## config.mk

```make
export PLATFORM = asap7
export DESIGN_NAME = dht11_pulse_decoder
export DESIGN_NICKNAME = d
export VERILOG_FILES = /design/src/rtl/dht11_pkg.sv /design/src/rtl/dht11_input_filter.sv /design/src/rtl/dht11_pulse_decoder.sv
export SDC_FILE = /design/constraint.sdc
export NUM_CORES = 1
export LEC_CHECK = 0
export BUFFER_PORTS_ARGS = -buffer_cell BUFx2_ASAP7_75t_R
export CORE_UTILIZATION = 29
export CORNER = BC
export DETAILED_ROUTE_END_ITERATION = 10
export PLACE_DENSITY_LB_ADDON = 0.05
export SYNTH_ARGS = -nofsm -noshare
export SYNTH_HDL_FRONTEND = slang
export SYNTH_HIERARCHICAL = 1
export SYNTH_MINIMUM_KEEP_SIZE = 0
export SYNTH_SLANG_ARGS = --single-unit
```

## constraint.sdc

```tcl
# times in ps, capacitances in fF
create_clock -name clk -period 565 [get_ports clk]
set_input_delay 84.75 -clock clk [delete_from_list [all_inputs] [get_ports clk]]
set_output_delay 84.75 -clock clk [all_outputs]
set_load 1 [all_outputs]
```

## src/rtl/dht11_pkg.sv

```systemverilog
// Shared DHT11 definitions: decoder states, error codes,
// frame field offsets and the checksum helper.
package dht11_pkg;

    typedef enum logic [2:0] {
        ST_IDLE,
        ST_RESP_LOW_WAIT,
        ST_RESP_LOW,
        ST_RESP_HIGH,
        ST_BIT_LOW,
        ST_BIT_HIGH,
        ST_DONE
    } state_t;

    localparam logic [2:0] ERR_NONE      = 3'd0;
    localparam logic [2:0] ERR_NO_RESP   = 3'd1;
    localparam logic [2:0] ERR_RESP_LOW  = 3'd2;
    localparam logic [2:0] ERR_RESP_HIGH = 3'd3;
    localparam logic [2:0] ERR_BIT_LOW   = 3'd4;
    localparam logic [2:0] ERR_BIT_HIGH  = 3'd5;

    localparam int FRAME_W    = 40;
    localparam int RH_INT_LSB = 32;
    localparam int RH_DEC_LSB = 24;
    localparam int T_INT_LSB  = 16;
    localparam int T_DEC_LSB  = 8;
    localparam int CSUM_LSB   = 0;

    // Sum of the four data bytes, low byte compared to the checksum byte
    function automatic logic crc_ok_f(input logic [FRAME_W-1:0] f);
        logic [9:0] sum;
        sum = {2'b00, f[RH_INT_LSB +: 8]}
            + {2'b00, f[RH_DEC_LSB +: 8]}
            + {2'b00, f[T_INT_LSB +: 8]}
            + {2'b00, f[T_DEC_LSB +: 8]};
        return sum[7:0] == f[CSUM_LSB +: 8];
    endfunction

endpackage

```

## src/rtl/dht11_input_filter.sv

```systemverilog
// Two-flop synchroniser followed by a stability filter.
// The filtered level idles high and follows the pin after FILT_CYC stable cycles.
module dht11_input_filter #(
    parameter int FILT_CYC = 4
) (
    input  logic clk,
    input  logic reset_n,
    input  logic din_i,
    output logic lvl_o
);

    localparam int FW = $clog2(FILT_CYC + 1);

    logic [1:0]    sync_q;
    logic          lvl_q, lvl_d;
    logic [FW-1:0] stab_q, stab_d;

    // Synchroniser, filtered level and stability counter
    always_ff @(posedge clk or negedge reset_n) begin
        if (!reset_n) begin
            sync_q <= 2'b11;
            lvl_q  <= 1'b1;
            stab_q <= '0;
        end else begin
            sync_q <= {sync_q[0], din_i};
            lvl_q  <= lvl_d;
            stab_q <= stab_d;
        end
    end

    // Count consecutive cycles that disagree with the current level
    always_comb begin
        lvl_d  = lvl_q;
        stab_d = '0;
        if (sync_q[1] != lvl_q) begin
            if (stab_q == FW'(FILT_CYC - 1)) begin
                lvl_d = sync_q[1];
            end else begin
                stab_d = stab_q + FW'(1);
            end
        end
    end

    assign lvl_o = lvl_q;

endmodule

```

## src/rtl/dht11_pulse_decoder.sv

```systemverilog
// DHT11 receive decoder: response preamble check, 40-bit
// pulse-width decode, checksum verdict and error reporting.
module dht11_pulse_decoder
    import dht11_pkg::*;
#(
    parameter int CLK_HZ      = 50_000_000,
    parameter int FILT_CYC    = 4,
    parameter int THRESH_CYC  = 2500,
    parameter int TIMEOUT_CYC = 10000
) (
    input  logic        clk,
    input  logic        reset_n,
    input  logic        data_in,
    input  logic        arm,
    output logic        busy,
    output logic [39:0] frame,
    output logic        frame_valid,
    output logic        crc_ok,
    output logic        err,
    output logic [2:0]  err_code,
    output logic [5:0]  bit_count
);

    localparam int CW = $clog2(TIMEOUT_CYC + 1);
    localparam logic [CW-1:0] TMO = CW'(TIMEOUT_CYC);
    localparam logic [CW-1:0] THR = CW'(THRESH_CYC);

    if (CLK_HZ < 1_000_000) begin : g_clk_chk
        $error("CLK_HZ below 1 MHz cannot resolve DHT11 pulses");
    end

    logic         lvl, lvl_prev_q, fall, rise, tmo;
    state_t       state_q, state_d;
    logic [CW-1:0] cnt_q, cnt_d;
    logic [39:0]  shift_q, shift_d, frame_q, frame_d;
    logic [5:0]   bitc_q, bitc_d;
    logic         crc_q, crc_d, fv_q, fv_d, err_q, err_d;
    logic [2:0]   code_q, code_d;

    dht11_input_filter #(.FILT_CYC(FILT_CYC)) u_filt (
        .clk    (clk),
        .reset_n(reset_n),
        .din_i  (data_in),
        .lvl_o  (lvl)
    );

    assign fall = lvl_prev_q & ~lvl;
    assign rise = ~lvl_prev_q & lvl;
    assign tmo  = (cnt_q == TMO);

    // State and datapath registers
    always_ff @(posedge clk or negedge reset_n) begin
        if (!reset_n) begin
            state_q    <= ST_IDLE;
            lvl_prev_q <= 1'b1;
            cnt_q      <= '0;
            shift_q    <= '0;
            bitc_q     <= '0;
            frame_q    <= '0;
            crc_q      <= 1'b0;
            fv_q       <= 1'b0;
            err_q      <= 1'b0;
            code_q     <= ERR_NONE;
        end else begin
            state_q    <= state_d;
            lvl_prev_q <= lvl;
            cnt_q      <= cnt_d;
            shift_q    <= shift_d;
            bitc_q     <= bitc_d;
            frame_q    <= frame_d;
            crc_q      <= crc_d;
            fv_q       <= fv_d;
            err_q      <= err_d;
            code_q     <= code_d;
        end
    end

    // Next state: an edge takes priority over a timeout
    always_comb begin
        state_d = state_q;
        unique case (state_q)
            ST_IDLE:          if (arm) state_d = ST_RESP_LOW_WAIT;
            ST_RESP_LOW_WAIT: if (fall) state_d = ST_RESP_LOW;
                              else if (tmo) state_d = ST_IDLE;
            ST_RESP_LOW:      if (rise) state_d = ST_RESP_HIGH;
                              else if (tmo) state_d = ST_IDLE;
            ST_RESP_HIGH:     if (fall) state_d = ST_BIT_LOW;
                              else if (tmo) state_d = ST_IDLE;
            ST_BIT_LOW:       if (rise) state_d = ST_BIT_HIGH;
                              else if (tmo) state_d = ST_IDLE;
            ST_BIT_HIGH:
                if (fall) begin
                    state_d = (bitc_q == 6'(FRAME_W - 1)) ? ST_DONE : ST_BIT_LOW;
                end else if (tmo) begin
                    state_d = ST_IDLE;
                end
            ST_DONE:          state_d = ST_IDLE;
            default:          state_d = ST_IDLE;
        endcase
    end

    // Phase counter, shift register, frame and error outputs
    always_comb begin
        if (state_q == ST_IDLE || state_d != state_q) begin
            cnt_d = '0;
        end else begin
            cnt_d = tmo ? cnt_q : cnt_q + CW'(1);
        end
        shift_d = shift_q;
        bitc_d  = bitc_q;
        frame_d = frame_q;
        crc_d   = crc_q;
        fv_d    = 1'b0;
        err_d   = 1'b0;
        code_d  = code_q;
        unique case (state_q)
            ST_IDLE: begin
                if (arm) begin
                    shift_d = '0;
                    bitc_d  = '0;
                end
            end
            ST_RESP_LOW_WAIT: begin
                if (!fall && tmo) begin
                    err_d  = 1'b1;
                    code_d = ERR_NO_RESP;
                end
            end
            ST_RESP_LOW: begin
                if (!rise && tmo) begin
                    err_d  = 1'b1;
                    code_d = ERR_RESP_LOW;
                end
            end
            ST_RESP_HIGH: begin
                if (!fall && tmo) begin
                    err_d  = 1'b1;
                    code_d = ERR_RESP_HIGH;
                end
            end
            ST_BIT_LOW: begin
                if (!rise && tmo) begin
                    err_d  = 1'b1;
                    code_d = ERR_BIT_LOW;
                end
            end
            ST_BIT_HIGH: begin
                if (fall) begin
                    shift_d = {shift_q[38:0], (cnt_q > THR)};
                    bitc_d  = bitc_q + 6'd1;
                end else if (tmo) begin
                    err_d  = 1'b1;
                    code_d = ERR_BIT_HIGH;
                end
            end
            ST_DONE: begin
                frame_d = shift_q;
                crc_d   = crc_ok_f(shift_q);
                fv_d    = 1'b1;
            end
            default: ;
        endcase
    end

    assign busy        = (state_q != ST_IDLE);
    assign frame       = frame_q;
    assign frame_valid = fv_q;
    assign crc_ok      = crc_q;
    assign err         = err_q;
    assign err_code    = code_q;
    assign bit_count   = bitc_q;

endmodule

```

* After elaboration in Yosys (flattened, before gate mapping)
Cells that the tools add are included.
Storage, ports and cells: register bits after elaboration 116, bits in latches 0, RAM bits 0, ROM bits 0, input bits 4, output and inout bits 53, word-level logic and storage cells 91, memories kept 0
Cells by class: add/subtract/negate cells 6, multiply operators 0, div/mod/pow operators 0, $lt $le $gt $ge 1, eq/ne operators 21, shift operators 0, multiplexer cells 32, bitwise logic cells 4, reduce and logical (&&, ||, !) cells 14
Operators by type and width (count):
- $mux 40 | 2
- $pmux 40 s2 | 1
- $mux 3 | 15
- $mux 14 | 2
- $add 8x8->8 | 3
- $pmux 3 s6 | 1
- $ne 2x2->1 const B | 8
- $pmux 3 s5 | 1
- $add 14x1->14 const B | 1
- $eq 14x14->1 const B | 1
- $gt 14x12->1 const B | 1
- $mux 6 | 2
- $pmux 6 s2 | 1
- $eq 3x2->1 const B | 3
- $eq 3x3->1 const B | 3
- $eq 8x8->1 | 1
- $reduce_and 7->1 | 1
- $add 6x1->6 const B | 1
- $eq 6x6->1 const B | 1
- $mux 1 | 5
- $reduce_bool 5->1 | 1
- $reduce_or 2->1 | 2
- $add 3x1->3 const B | 1
- $eq 3x1->1 const B | 1
- 15 further kinds | 19

* Longest topological paths before layout
Gate-level depths: netlist of the first run.
word-level depth 7, depth in mapped cells 11, gate-level depth less buffers 11

* By module
Netlist of the first run, hierarchy kept.
Modules (own cells, without submodules):
- dht11_pulse_decoder | times used 1, cells each 573, area each 85.133 µm², seq. area each 41.699 µm²
- dht11_input_filter | times used 1, cells each 19, area each 3.441 µm², seq. area each 2.274 µm²

* Worst setup path after synthesis of the first run
Ideal clock, no wire load.
path kind register to register, start point reg shift_q[17], end point reg crc_q (netlist: crc_ok), library setup time 14.9 ps, data arrival time 329.3 ps, data required time 550.1 ps, setup slack 220.7 ps, stages on the path, launching flop included 11, path buffers 0, clock period less this slack 344.3 ps, cell sequence DFFASRHQNx1 > INVx1 > FAx1 > FAx1 > NAND2x1 > FAx1 > XOR2x2 > XNOR2x2 > AND5x1 > AND3x1 > AO32x1
On the way: longest elaborated chain between the ends 3
RTL lines:
- start, declared | RTL line dht11_pulse_decoder.sv:35 | logic [39:0] shift_q, shift_d, frame_q, frame_d;
- start signal, assigned | RTL line dht11_pulse_decoder.sv:68 | shift_q <= shift_d;
- $add 8x8->8 | RTL line dht11_pkg.sv:34 | + {2'b00, f[T_INT_LSB +: 8]}
- $add 8x8->8 | RTL line dht11_pkg.sv:35 | + {2'b00, f[T_DEC_LSB +: 8]};
- $eq 8x8->1 | RTL line dht11_pkg.sv:36 | return sum[7:0] == f[CSUM_LSB +: 8];
- end signal, assigned | RTL line dht11_pulse_decoder.sv:71 | crc_q <= crc_d;
- end, declared | RTL line dht11_pulse_decoder.sv:37 | logic crc_q, crc_d, fv_q, fv_d, err_q, err_d;
Every way passes these cells. A chain may end at the register's enable or synchronous reset.

* Worst setup path in the final report of the first run
Ends and elaborated chain as after synthesis.

==> flow_summary.ini, run 1 <==
[global_route]
number_of_global_route_vias_before_repair = 5634
globalRouteOverflowTotal = 0
groute.usage.overall_pct = 6.26
largest_net_degree_at_the_start_of_global_routing = 69
grt_pass1_wl_mm = 3.00

[synthesis]
synth_top_area_share_pct = 49.6
post_synth_main_area_contributors = DFFASRHQNx1_ASAP7_75t_R (50%), OAI21x1_ASAP7_75t_R (6.1%), INVx1_ASAP7_75t_R (5.2%), OA21x2_ASAP7_75t_R (5.0%), OR3x1_ASAP7_75t_R (4.8%)
synth_compound_gate_area_share_pct = 17.6
combinational_family_with_the_most_area_after_synthesis = compound AO/OA/AOI/OAI gates
synthFlopType = DFFASRHQNx1_ASAP7_75t_R
synth.cell_area_sq_um = 88.6
post_synth.cell_area_avg_sq_um = 0.150
synth_warnings = 33
synth_seq_cells = 116
asyncSetResetFlopFracSynth_pct = 100
post_synthesis_adder_cell_area_fraction_pct = 3.82
post-synth-top-area-cell = DFFASRHQNx1_ASAP7_75t_R
yosys.area_share.xor_xnor_pct = 6.16
synth-simple-area-share_pct = 14.9
netlist-cell-type-count = 37
ys_seq_area_share_pct = 49.6
synth_cells = 592

[clocking]
cts_made_buffers = 17
cts_sinks = 116
ctsResizeCount = 0
ctsHtreeMaxLevel = 4
clock_path_buffers = 2
clock-root-buffer = BUFx4_ASAP7_75t_R
cts_setup_buffers = 0
cts.clk_slew.worst_paths_ps = 11
clkLatencyLatePin_ps = 63
cts-hold-fix-buffers = 0
tritoncts_clock_tree = built

[drt]
routed-via-count = 5722
residual_antenna_violating_net_count_after_detailed_routing = 0
m3RoutedLength_um = 986
detailedRoute.firstIterationViolations = 130
drcViolationCount = 0
drt-wirelength-per-cell_um = 2.08
detail_route.first_pass.iterations = 3
viasPerCell = 6.37
m4RoutedLength_um = 91
totalWireLength_mm = 1.87
route.layer.m2.wl_um = 750

[cells_and_area]
antenna_diode_count = 0
layout.cells.most_common_list = DFFASRHQNx1_ASAP7_75t_R (116), TIEHIx1_ASAP7_75t_R (116), INVx1_ASAP7_75t_R (106), BUFx2_ASAP7_75t_R (58), OR3x1_ASAP7_75t_R (49)
seq_area_sq_um = 44.0
area_growth_syn_to_layout_pct = 18.7
area_used_by_multi_input_combinational_logic_sq_um = 37.6
fin_nets = 775
post_layout_nonfiller_instances = 898
post_route_cells_drive_above_1_share_pct = 28.6
number_of_fillers_in_the_final_layout = 1501

[floorplan]
dieHeight_um = 19.5
design.portCount = 57
die_width_um = 19.5
design.core.area_sq_um = 301
initial_utilization_pct = 29.4
std_cell_rows = 64
die_footprint_sq_um = 379

[timing]
period_minus_slack_ps = 368
finClkSkew_ps = 3.86
setup_total_negative_slack_ps = 0
worst_pin_slew_ps = 205
setup-violations-final = 0
fin_crit_sh_pct = 65.2
timing.fmax_ghz = 2.71
maxSlewHeadroom_pct = 35.9
report.final.slew_viol_count = 0
finalHoldViolations = 0
unrepaired_setup_endpoints_after_global_routing = no

[run_status]
run_status = complete, no violations

[pwr]
seq_power_share_pct = 32.0
power.share.switching_pct = 31.9
p_leak_nw = 50.8
power.share.clock_pct = 34.1
power.ir.vdd_worst_mv = 2.57
p_int_mw = 0.782
power.density_nw_per_um2 = 10900
share_comb_of_total_power_pct = 33.9
switching_power_mw = 0.366

[worst_hold_path]
hp-class = input pin to flop

[worst_setup_path]
crit_path_start_kind = flop
critPathCaptureType = flop
worst_ep_arrival_time_ps = 414
worst-path-max-fanout = 4
worstPathRequired_ps = 611
worst_setup_path_category = flop to flop

[job]
reported_max_cap_violation_count = 0

[place]
placed_cells_incl_taps = 866
placement.io_buffers = 56
gp_routability_congestion = 0.528
dp_hpwl_mm = 1.26
final cells by class:
type | count | share of cell area (%)
Inverter | 106 | 4.41
Sequential cell | 116 | 41.8
Clock buffer | 27 | 4.91
Timing Repair Buffer | 62 | 4.40
Tie cell | 116 | 4.83
Multi-Input combinational cell | 338 | 35.7
Tap cell | 128 | 3.55
Clock inverter | 5 | 0.361
critical path, stage by stage (launching register included):
cell and delay, ps:
DFFASRHQNx1_ASAP7_75t_R 48, INVx1_ASAP7_75t_R 18, FAx1_ASAP7_75t_R 45, FAx1_ASAP7_75t_R 73, NAND2x1_ASAP7_75t_R 27, FAx1_ASAP7_75t_R 23, XOR2x2_ASAP7_75t_R 32, XNOR2x2_ASAP7_75t_R 21
AND5x1_ASAP7_75t_R 28, AND3x1_ASAP7_75t_R 19, AO32x1_ASAP7_75t_R 18
state kept, by name, indices dropped and copies added (netlist names):
name / cells
err_code: 3
crc_ok: 1
state_q: 3
bit_count: 6
err: 1
lvl_prev_q: 1
u_filt/sync_q: 2
cnt_q: 14
frame_valid: 1
frame: 40
shift_q: 40
u_filt/lvl_o: 1
u_filt/stab_q: 3
cells in the mapped netlist (all sizes together), types with 2 or more instances:
library cell  number
OR2                8
OA21              43
DFFASRHQN        116
AND3              16
OR4                5
OA211              7
OAI21             46
NAND2             33
AND2              11
OR3               53
AO32               4
BUF               30
OA31               3
AO21              32
XOR2              12
OA22               3
XNOR2             22
INV              106
AND4               9
MAJ                4
FA                14
TIEHI              2
NOR2               6
per-stage QoR:
stage          hold WS [ps]  area (sq um)  worst slack, ps  total power, mW  util [%]
2_1_floorplan          30.8          93.6              221            0.675         -
3_3_place_gp           31.3          99.6              202            0.768      33.0
3_5_place_dp           31.5          99.6              197            0.767      33.0
4_1_cts                18.4           105              193             1.16      34.9
5_1_grt                17.1           105              185             1.19      34.9
6_report               21.3           105              197             1.15      34.9
power by group through the flow:
stage | clock network [mW] | logic, mW | registers (mW)
global route | 0.408 | 0.414 | 0.372
detailed placement | 0 | 0.394 | 0.373
global placement | 0 | 0.394 | 0.373
CTS | 0.397 | 0.396 | 0.368
finish | 0.391 | 0.390 | 0.367
floorplan | 0 | 0.320 | 0.355
per-layer routing:
| metal | part of all wire [%] | vias up | GRT usage, % |
|---|---|---|---|
| M1 | - | 2112 | - |
| M2 | 40 | 3382 | 13.6 |
| M3 | 53 | 185 | 13.2 |
| M4 | 4.9 | 43 | 1.93 |
| M5 | 2.1 | 0 | 1.64 |
| M6 | 0 | 0 | 0 |
| M7 | 0 | - | 0 |
final timing paths:
check | start | endpoint | slack, ps | cells after the start
worst max register to register | shift_q[17] | crc_ok | 197 | 10
worst max-delay path | shift_q[17] | crc_ok | 197 | 10
max in group asynchronous | reset_n | frame[1] | 416 | 2
min in group asynchronous | reset_n | frame[21] | 44 | 1
worst min-delay path | data_in | u_filt/sync_q[0] | 21 | 1
worst min register to register | u_filt/sync_q[0] | u_filt/sync_q[1] | 31 | 1
cells by family (layout without fill, tap and decap cells):
group | Yosys count | in the layout
xor gates and xnor gates | 34 | 34
DFF | 116 | 116
adders and majority gates | 18 | 18
AOI/OAI and AO/OA | 142 | 142
and+or+nand+nor | 144 | 144
buffers and inverters | 136 | 200
other | 2 | 116
Note: power is estimated with default switching activity, not from simulation.
==> inputs of run 2 (changes only) <==
==> constraint.sdc (replaced) <==
# times in ps, capacitances in fF
create_clock -name clk -period 310 [get_ports clk]
set_input_delay 46.5 -clock clk [delete_from_list [all_inputs] [get_ports clk]]
set_output_delay 46.5 -clock clk [all_outputs]
set_load 1 [all_outputs]
==> run 2 against run 1 <==
Effect of this change: via count up 2.7%; largest power group is now combinational logic; flip-flop and latch count unchanged; non-clock buffer count up 38; the run now ends with setup timing unresolved; combinational power up 86%; first-iteration DRC count up 32%; core utilization up 1.1 points; critical endpoint unchanged; total power up 81%; worst hold slack worse by 16 ps; critical path type unchanged; largest cell class unchanged; design area up 3.1%; clock power up 77%.
==> flow_summary.ini, run 2 (synthesized netlist as in run 1, its figures left out) <==
[run_status]
run_status = complete, but fails checks
violations = setup timing

[timing]
setup-violations-final = 1
worst_pin_slew_ps = 139
worst_hold_slack_ps = 5.54
setup_total_negative_slack_ps = -9.59
report.final.slew_viol_count = 0
setup_ws_ps = -9.59
finalHoldViolations = 0
period_minus_slack_ps = 320
unrepaired_setup_endpoints_after_global_routing = yes
timing.fmax_ghz = 3.13
maxSlewHeadroom_pct = 56.7
fin_crit_sh_pct = 103
finClkSkew_ps = 3.98

[clocking]
ctsResizeCount = 0
cts.clk_slew.worst_paths_ps = 11
clock-root-buffer = BUFx4_ASAP7_75t_R
clkLatencyLatePin_ps = 62
cts_made_buffers = 17
cts_sinks = 116
clock_path_buffers = 2
ctsHtreeMaxLevel = 4
tritoncts_clock_tree = built

[place]
dp_hpwl_mm = 1.32
gp_routability_congestion = 0.530
pre_cts_ws_ps = -16.7
placement.io_buffers = 56

[drt]
totalWireLength_mm = 1.91
detail_route.first_pass.iterations = 3
viasPerCell = 6.28
drt-wirelength-per-cell_um = 2.04
drcViolationCount = 0
routed-via-count = 5874
detailedRoute.firstIterationViolations = 171
residual_antenna_violating_net_count_after_detailed_routing = 0

[global_route]
grt_pass1_wl_mm = 3.06
globalRouteOverflowTotal = 0
groute.usage.overall_pct = 6.36
largest_net_degree_at_the_start_of_global_routing = 47
number_of_global_route_vias_before_repair = 5820

[worst_setup_path]
cpMaxStageDelayCell = DFFASRHQNx1_ASAP7_75t_R
worst_path_most_repeated_cell = FAx1_ASAP7_75t_R
critical_path.max_stage_delay_ps = 45
timing.critical_path.max_delay_family = adder cells
critPathCaptureType = flop
worst-path-max-fanout = 2
worstPathRequired_ps = 356
regToRegSetupSlack_ps = -10
worst_setup_path_category = flop to flop
crit_path_start_kind = flop
cp_num_buf_inv = 2
worst_ep_arrival_time_ps = 365
path_cells = INVx2 > FAx1 > BUFx3 > FAx1 > NAND2x1 > FAx1 > XOR2x2 > XNOR2x2 > AND5x1 > AND3x1 > AO32x1

[pwr]
power.ir.vdd_worst_mv = 5.27
power.density_nw_per_um2 = 19200
p_leak_nw = 55.7

[floorplan]
dieHeight_um = 19.5
die_width_um = 19.5
design.portCount = 57
std_cell_rows = 64
initial_utilization_pct = 29.4
die_footprint_sq_um = 379
design.core.area_sq_um = 301

[cells_and_area]
area_growth_syn_to_layout_pct = 22.4
number_of_fillers_in_the_final_layout = 1497
utilization_pct = 36.0
layout.cells.most_common_list = DFFASRHQNx1_ASAP7_75t_R (116), TIEHIx1_ASAP7_75t_R (116), INVx1_ASAP7_75t_R (104), BUFx2_ASAP7_75t_R (62), OR3x1_ASAP7_75t_R (49)
fin_nets = 813
post_route_cells_drive_above_1_share_pct = 32.1
antenna_diode_count = 0

[worst_hold_path]
hp-class = input pin to asynchronous set/reset pin

[job]
reported_max_cap_violation_count = 0
[run 2: timing repair]
| item | CTS | global route |
|---|---|---|
| hold buffers | 2 | 0 |
| hold endpoints to repair | 1 | 0 |
| endpoints found under the setup margin | 1 | 1 |
| pin swaps | 1 | 1 |
| setup buffers | 2 | 0 |
[run 2: worst paths after layout]
check	depth (start not counted)	to	startpoint
worst min register to register	1	u_filt/sync_q[1]	u_filt/sync_q[0]
max in group asynchronous	2	shift_q[6]	reset_n
worst min-delay path	1	frame[18]	reset_n
worst max-delay path	11	crc_ok	shift_q[9]
min in group clk	3	u_filt/sync_q[0]	data_in
worst max register to register	11	crc_ok	shift_q[9]
[run 2: layer usage]
layer  routed length (um)  up-vias  global-route usage (%)
M6                      0        0                       0
M2                    762     3441                    14.1
M3                   1010      210                    13.4
M7                      0        -                       0
M1                      -     2187                       -
M5                     39        0                    1.58
M4                    101       36                    1.79
[run 2: final cells by class]
| type | instances | area [sq um] | share of cell area [%] |
|---|---|---|---|
| Clock inverter | 1 | 0.0729 | 0.0672 |
| Clock buffer | 30 | 5.31 | 4.89 |
| Timing Repair Buffer | 100 | 8.03 | 7.41 |
| Inverter | 106 | 4.67 | 4.30 |
| Sequential cell | 116 | 44.0 | 40.6 |
| Tie cell | 116 | 5.07 | 4.68 |
| Tap cell | 128 | 3.73 | 3.44 |
| Multi-Input combinational cell | 338 | 37.6 | 34.7 |
[run 2: where the power goes]
part / total, mW / switching, mW / internal (mW) / leakage (nW)
combinational: 0.727 / 0.355 / 0.372 / 38.5
sequential: 0.660 / 0.0692 / 0.591 / 12.3
clock: 0.693 / 0.230 / 0.463 / 4.92
total: 2.08 / 0.654 / 1.43 / 55.7
[run 2: worst reg2reg max path, stage delays in order, from the launching register on]
cell	delay [ps]
DFFASRHQNx1_ASAP7_75t_R	45
INVx2_ASAP7_75t_R	13
FAx1_ASAP7_75t_R	33
BUFx3_ASAP7_75t_R	19
FAx1_ASAP7_75t_R	43
NAND2x1_ASAP7_75t_R	21
FAx1_ASAP7_75t_R	20
XOR2x2_ASAP7_75t_R	29
XNOR2x2_ASAP7_75t_R	21
AND5x1_ASAP7_75t_R	26
AND3x1_ASAP7_75t_R	18
AO32x1_ASAP7_75t_R	18
[run 2: metrics by stage]
step           instance area [sq um]  cells  power, mW
2_1_floorplan                   93.6    706       1.23
3_3_place_gp                     103    900       1.40
5_1_grt                          108    935       2.16
4_1_cts                          108    935       2.11
6_report                         108    935       2.08
3_5_place_dp                     103    900       1.40
==> inputs of run 3 (changes only) <==
--- a/config.mk
+++ b/config.mk
@@ -6,6 +6,7 @@
 export NUM_CORES = 1
 export LEC_CHECK = 0
 export BUFFER_PORTS_ARGS = -buffer_cell BUFx2_ASAP7_75t_R
+export CORE_MARGIN = 1.2
 export CORE_UTILIZATION = 29
 export CORNER = BC
 export DETAILED_ROUTE_END_ITERATION = 10
==> run 3 against run 2 <==
Effect of this change: the run still ends with setup timing unresolved; count of clock-buffer cells in the layout decreased by 8; clock power is 5.2% lower; sequential power is essentially flat; critical path type unchanged; critical endpoint unchanged; largest cell class unchanged; largest power group unchanged.
==> flow_summary.ini, run 3 (synthesized netlist as in run 1, its figures left out) <==
[worst_hold_path]
hp-class = input pin to asynchronous set/reset pin

[timing]
finClkSkew_ps = 3.94
timing.fmax_ghz = 3.19
maxSlewHeadroom_pct = 59.9
finalHoldViolations = 0
setup-violations-final = 1
setup_total_negative_slack_ps = -3.57
setup_ws_ps = -3.57
fin_crit_sh_pct = 101
period_minus_slack_ps = 314
unrepaired_setup_endpoints_after_global_routing = yes
worst_pin_slew_ps = 128
report.final.slew_viol_count = 0

[floorplan]
die_width_um = 19.9
dieHeight_um = 19.9
design.core.area_sq_um = 300
std_cell_rows = 64
die_footprint_sq_um = 395
initial_utilization_pct = 29.5
design.portCount = 57

[worst_setup_path]
cpMaxStageDelayCell = DFFASRHQNx1_ASAP7_75t_R
worst-path-max-fanout = 2
worst_setup_path_category = flop to flop
startpoint = shift_q[9]
cp_num_buf_inv = 2
reg2reg_from = shift_q[9]
path_cells = INVx2 > FAx1 > BUFx3 > FAx1 > NAND2x1 > FAx1 > XOR2x2 > XNOR2x2 > AND5x1 > AND3x1 > AO32x1
timing.critical_path.max_delay_family = adder cells
worst_ep_arrival_time_ps = 361
worstPathRequired_ps = 357
crit_path_start_kind = flop
critPathCaptureType = flop
worst_path_most_repeated_cell = FAx1_ASAP7_75t_R
critical_path.max_stage_delay_ps = 45

[cells_and_area]
fin_nets = 812
layout.cells.most_common_list = DFFASRHQNx1_ASAP7_75t_R (116), TIEHIx1_ASAP7_75t_R (116), INVx1_ASAP7_75t_R (100), BUFx2_ASAP7_75t_R (59), OR3x1_ASAP7_75t_R (49)
finish.instance_area_sq_um = 108
utilization_pct = 36.0
post_route_cells_drive_above_1_share_pct = 32.6
area_growth_syn_to_layout_pct = 22.1
antenna_diode_count = 0

[drt]
routed-via-count = 5818
detailedRoute.firstIterationViolations = 110
route.layer.m2.wl_um = 779
m3RoutedLength_mm = 1.00
drt-wirelength-per-cell_um = 2.04
m4RoutedLength_um = 77
totalWireLength_mm = 1.91
detail_route.first_pass.iterations = 3
drcViolationCount = 0
residual_antenna_violating_net_count_after_detailed_routing = 0
viasPerCell = 6.22

[place]
pre_cts_ws_ps = -15.1
dp_hpwl_mm = 1.34
placement.io_buffers = 56
placed_area_sq_um = 103
gp_routability_congestion = 0.519

[pwr]
power.density_nw_per_um2 = 18900
p_leak_nw = 55.5
power.ir.vdd_worst_mv = 4.02

[clocking]
cts_sinks = 116
clock_path_buffers = 2
cts_made_buffers = 17
clock-root-buffer = BUFx4_ASAP7_75t_R
clkLatencyLatePin_ps = 63
ctsHtreeMaxLevel = 4
tritoncts_clock_tree = built
cts.clk_slew.worst_paths_ps = 12

[global_route]
grt_pass1_wl_mm = 3.04
number_of_global_route_vias_before_repair = 5745
globalRouteOverflowTotal = 0
largest_net_degree_at_the_start_of_global_routing = 51
groute.usage.overall_pct = 6.18

[run_status]
violations = setup timing
run_status = complete, but fails checks

[job]
reported_max_cap_violation_count = 0
## run 3: changes by cell type in the layout (fill, tap and decap cells not counted), sizes merged
cell  before  now
INV      107  116
BUF      130  121
## run 3: final timing paths
check	cells past startpoint	slack [ps]	endpoint
hold / removal	2	4	frame[19]
min in group clk	3	7	u_filt/sync_q[0]
hold reg to reg	1	32	u_filt/sync_q[1]
max in group asynchronous	3	233	frame[0]
setup / recovery	11	-4	crc_ok
setup reg to reg	11	-4	crc_ok
## run 3: metal layers
| layer | up-vias | GRT usage [%] | share of wire, % |
|---|---|---|---|
| M1 | 2187 | - | - |
| M2 | 3394 | 13.3 | 41 |
| M3 | 190 | 13.2 | 53 |
| M4 | 47 | 1.57 | 4.0 |
| M5 | 0 | 1.88 | 2.4 |
| M6 | 0 | 0 | 0 |
| M7 | - | 0 | 0 |
## run 3: per-stage QoR
step,instances,power [mW],hold WS (ps)
global route,935,2.14,2.52
global placement,898,1.41,31.8
finish,935,2.05,4.10
floorplan,706,1.23,20.7
detailed placement,898,1.41,31.6
CTS,935,2.08,3.17
## run 3: area by class of cell
| class | instances | area [sq um] |
|---|---|---|
| Clock buffer | 22 | 4.20 |
| Clock inverter | 10 | 0.875 |
| Fill cell | 1524 | 192 |
| Inverter | 106 | 4.72 |
| Tie cell | 116 | 5.07 |
| Timing Repair Buffer | 99 | 7.99 |
| Sequential cell | 116 | 44.0 |
| Tap cell | 128 | 3.73 |
| Multi-Input combinational cell | 338 | 37.6 |
## run 3: report_power, final
part / internal, mW / switching (mW) / total (mW) / leakage, nW
clock network: 0.392 / 0.265 / 0.657 / 4.59
registers: 0.590 / 0.0726 / 0.663 / 12.3
logic: 0.374 / 0.353 / 0.727 / 38.6
total: 1.36 / 0.691 / 2.05 / 55.5
## run 3: what timing repair did
action | in CTS | in global routing
pin swaps | 3 | 1
setup buffers | 2 | 0
gates cloned | 0 | 0
hold buffers | 3 | 0
endpoints found under the hold margin | 24 | 0
resized for setup | 4 | 0
endpoints found under the setup margin | 1 | 1
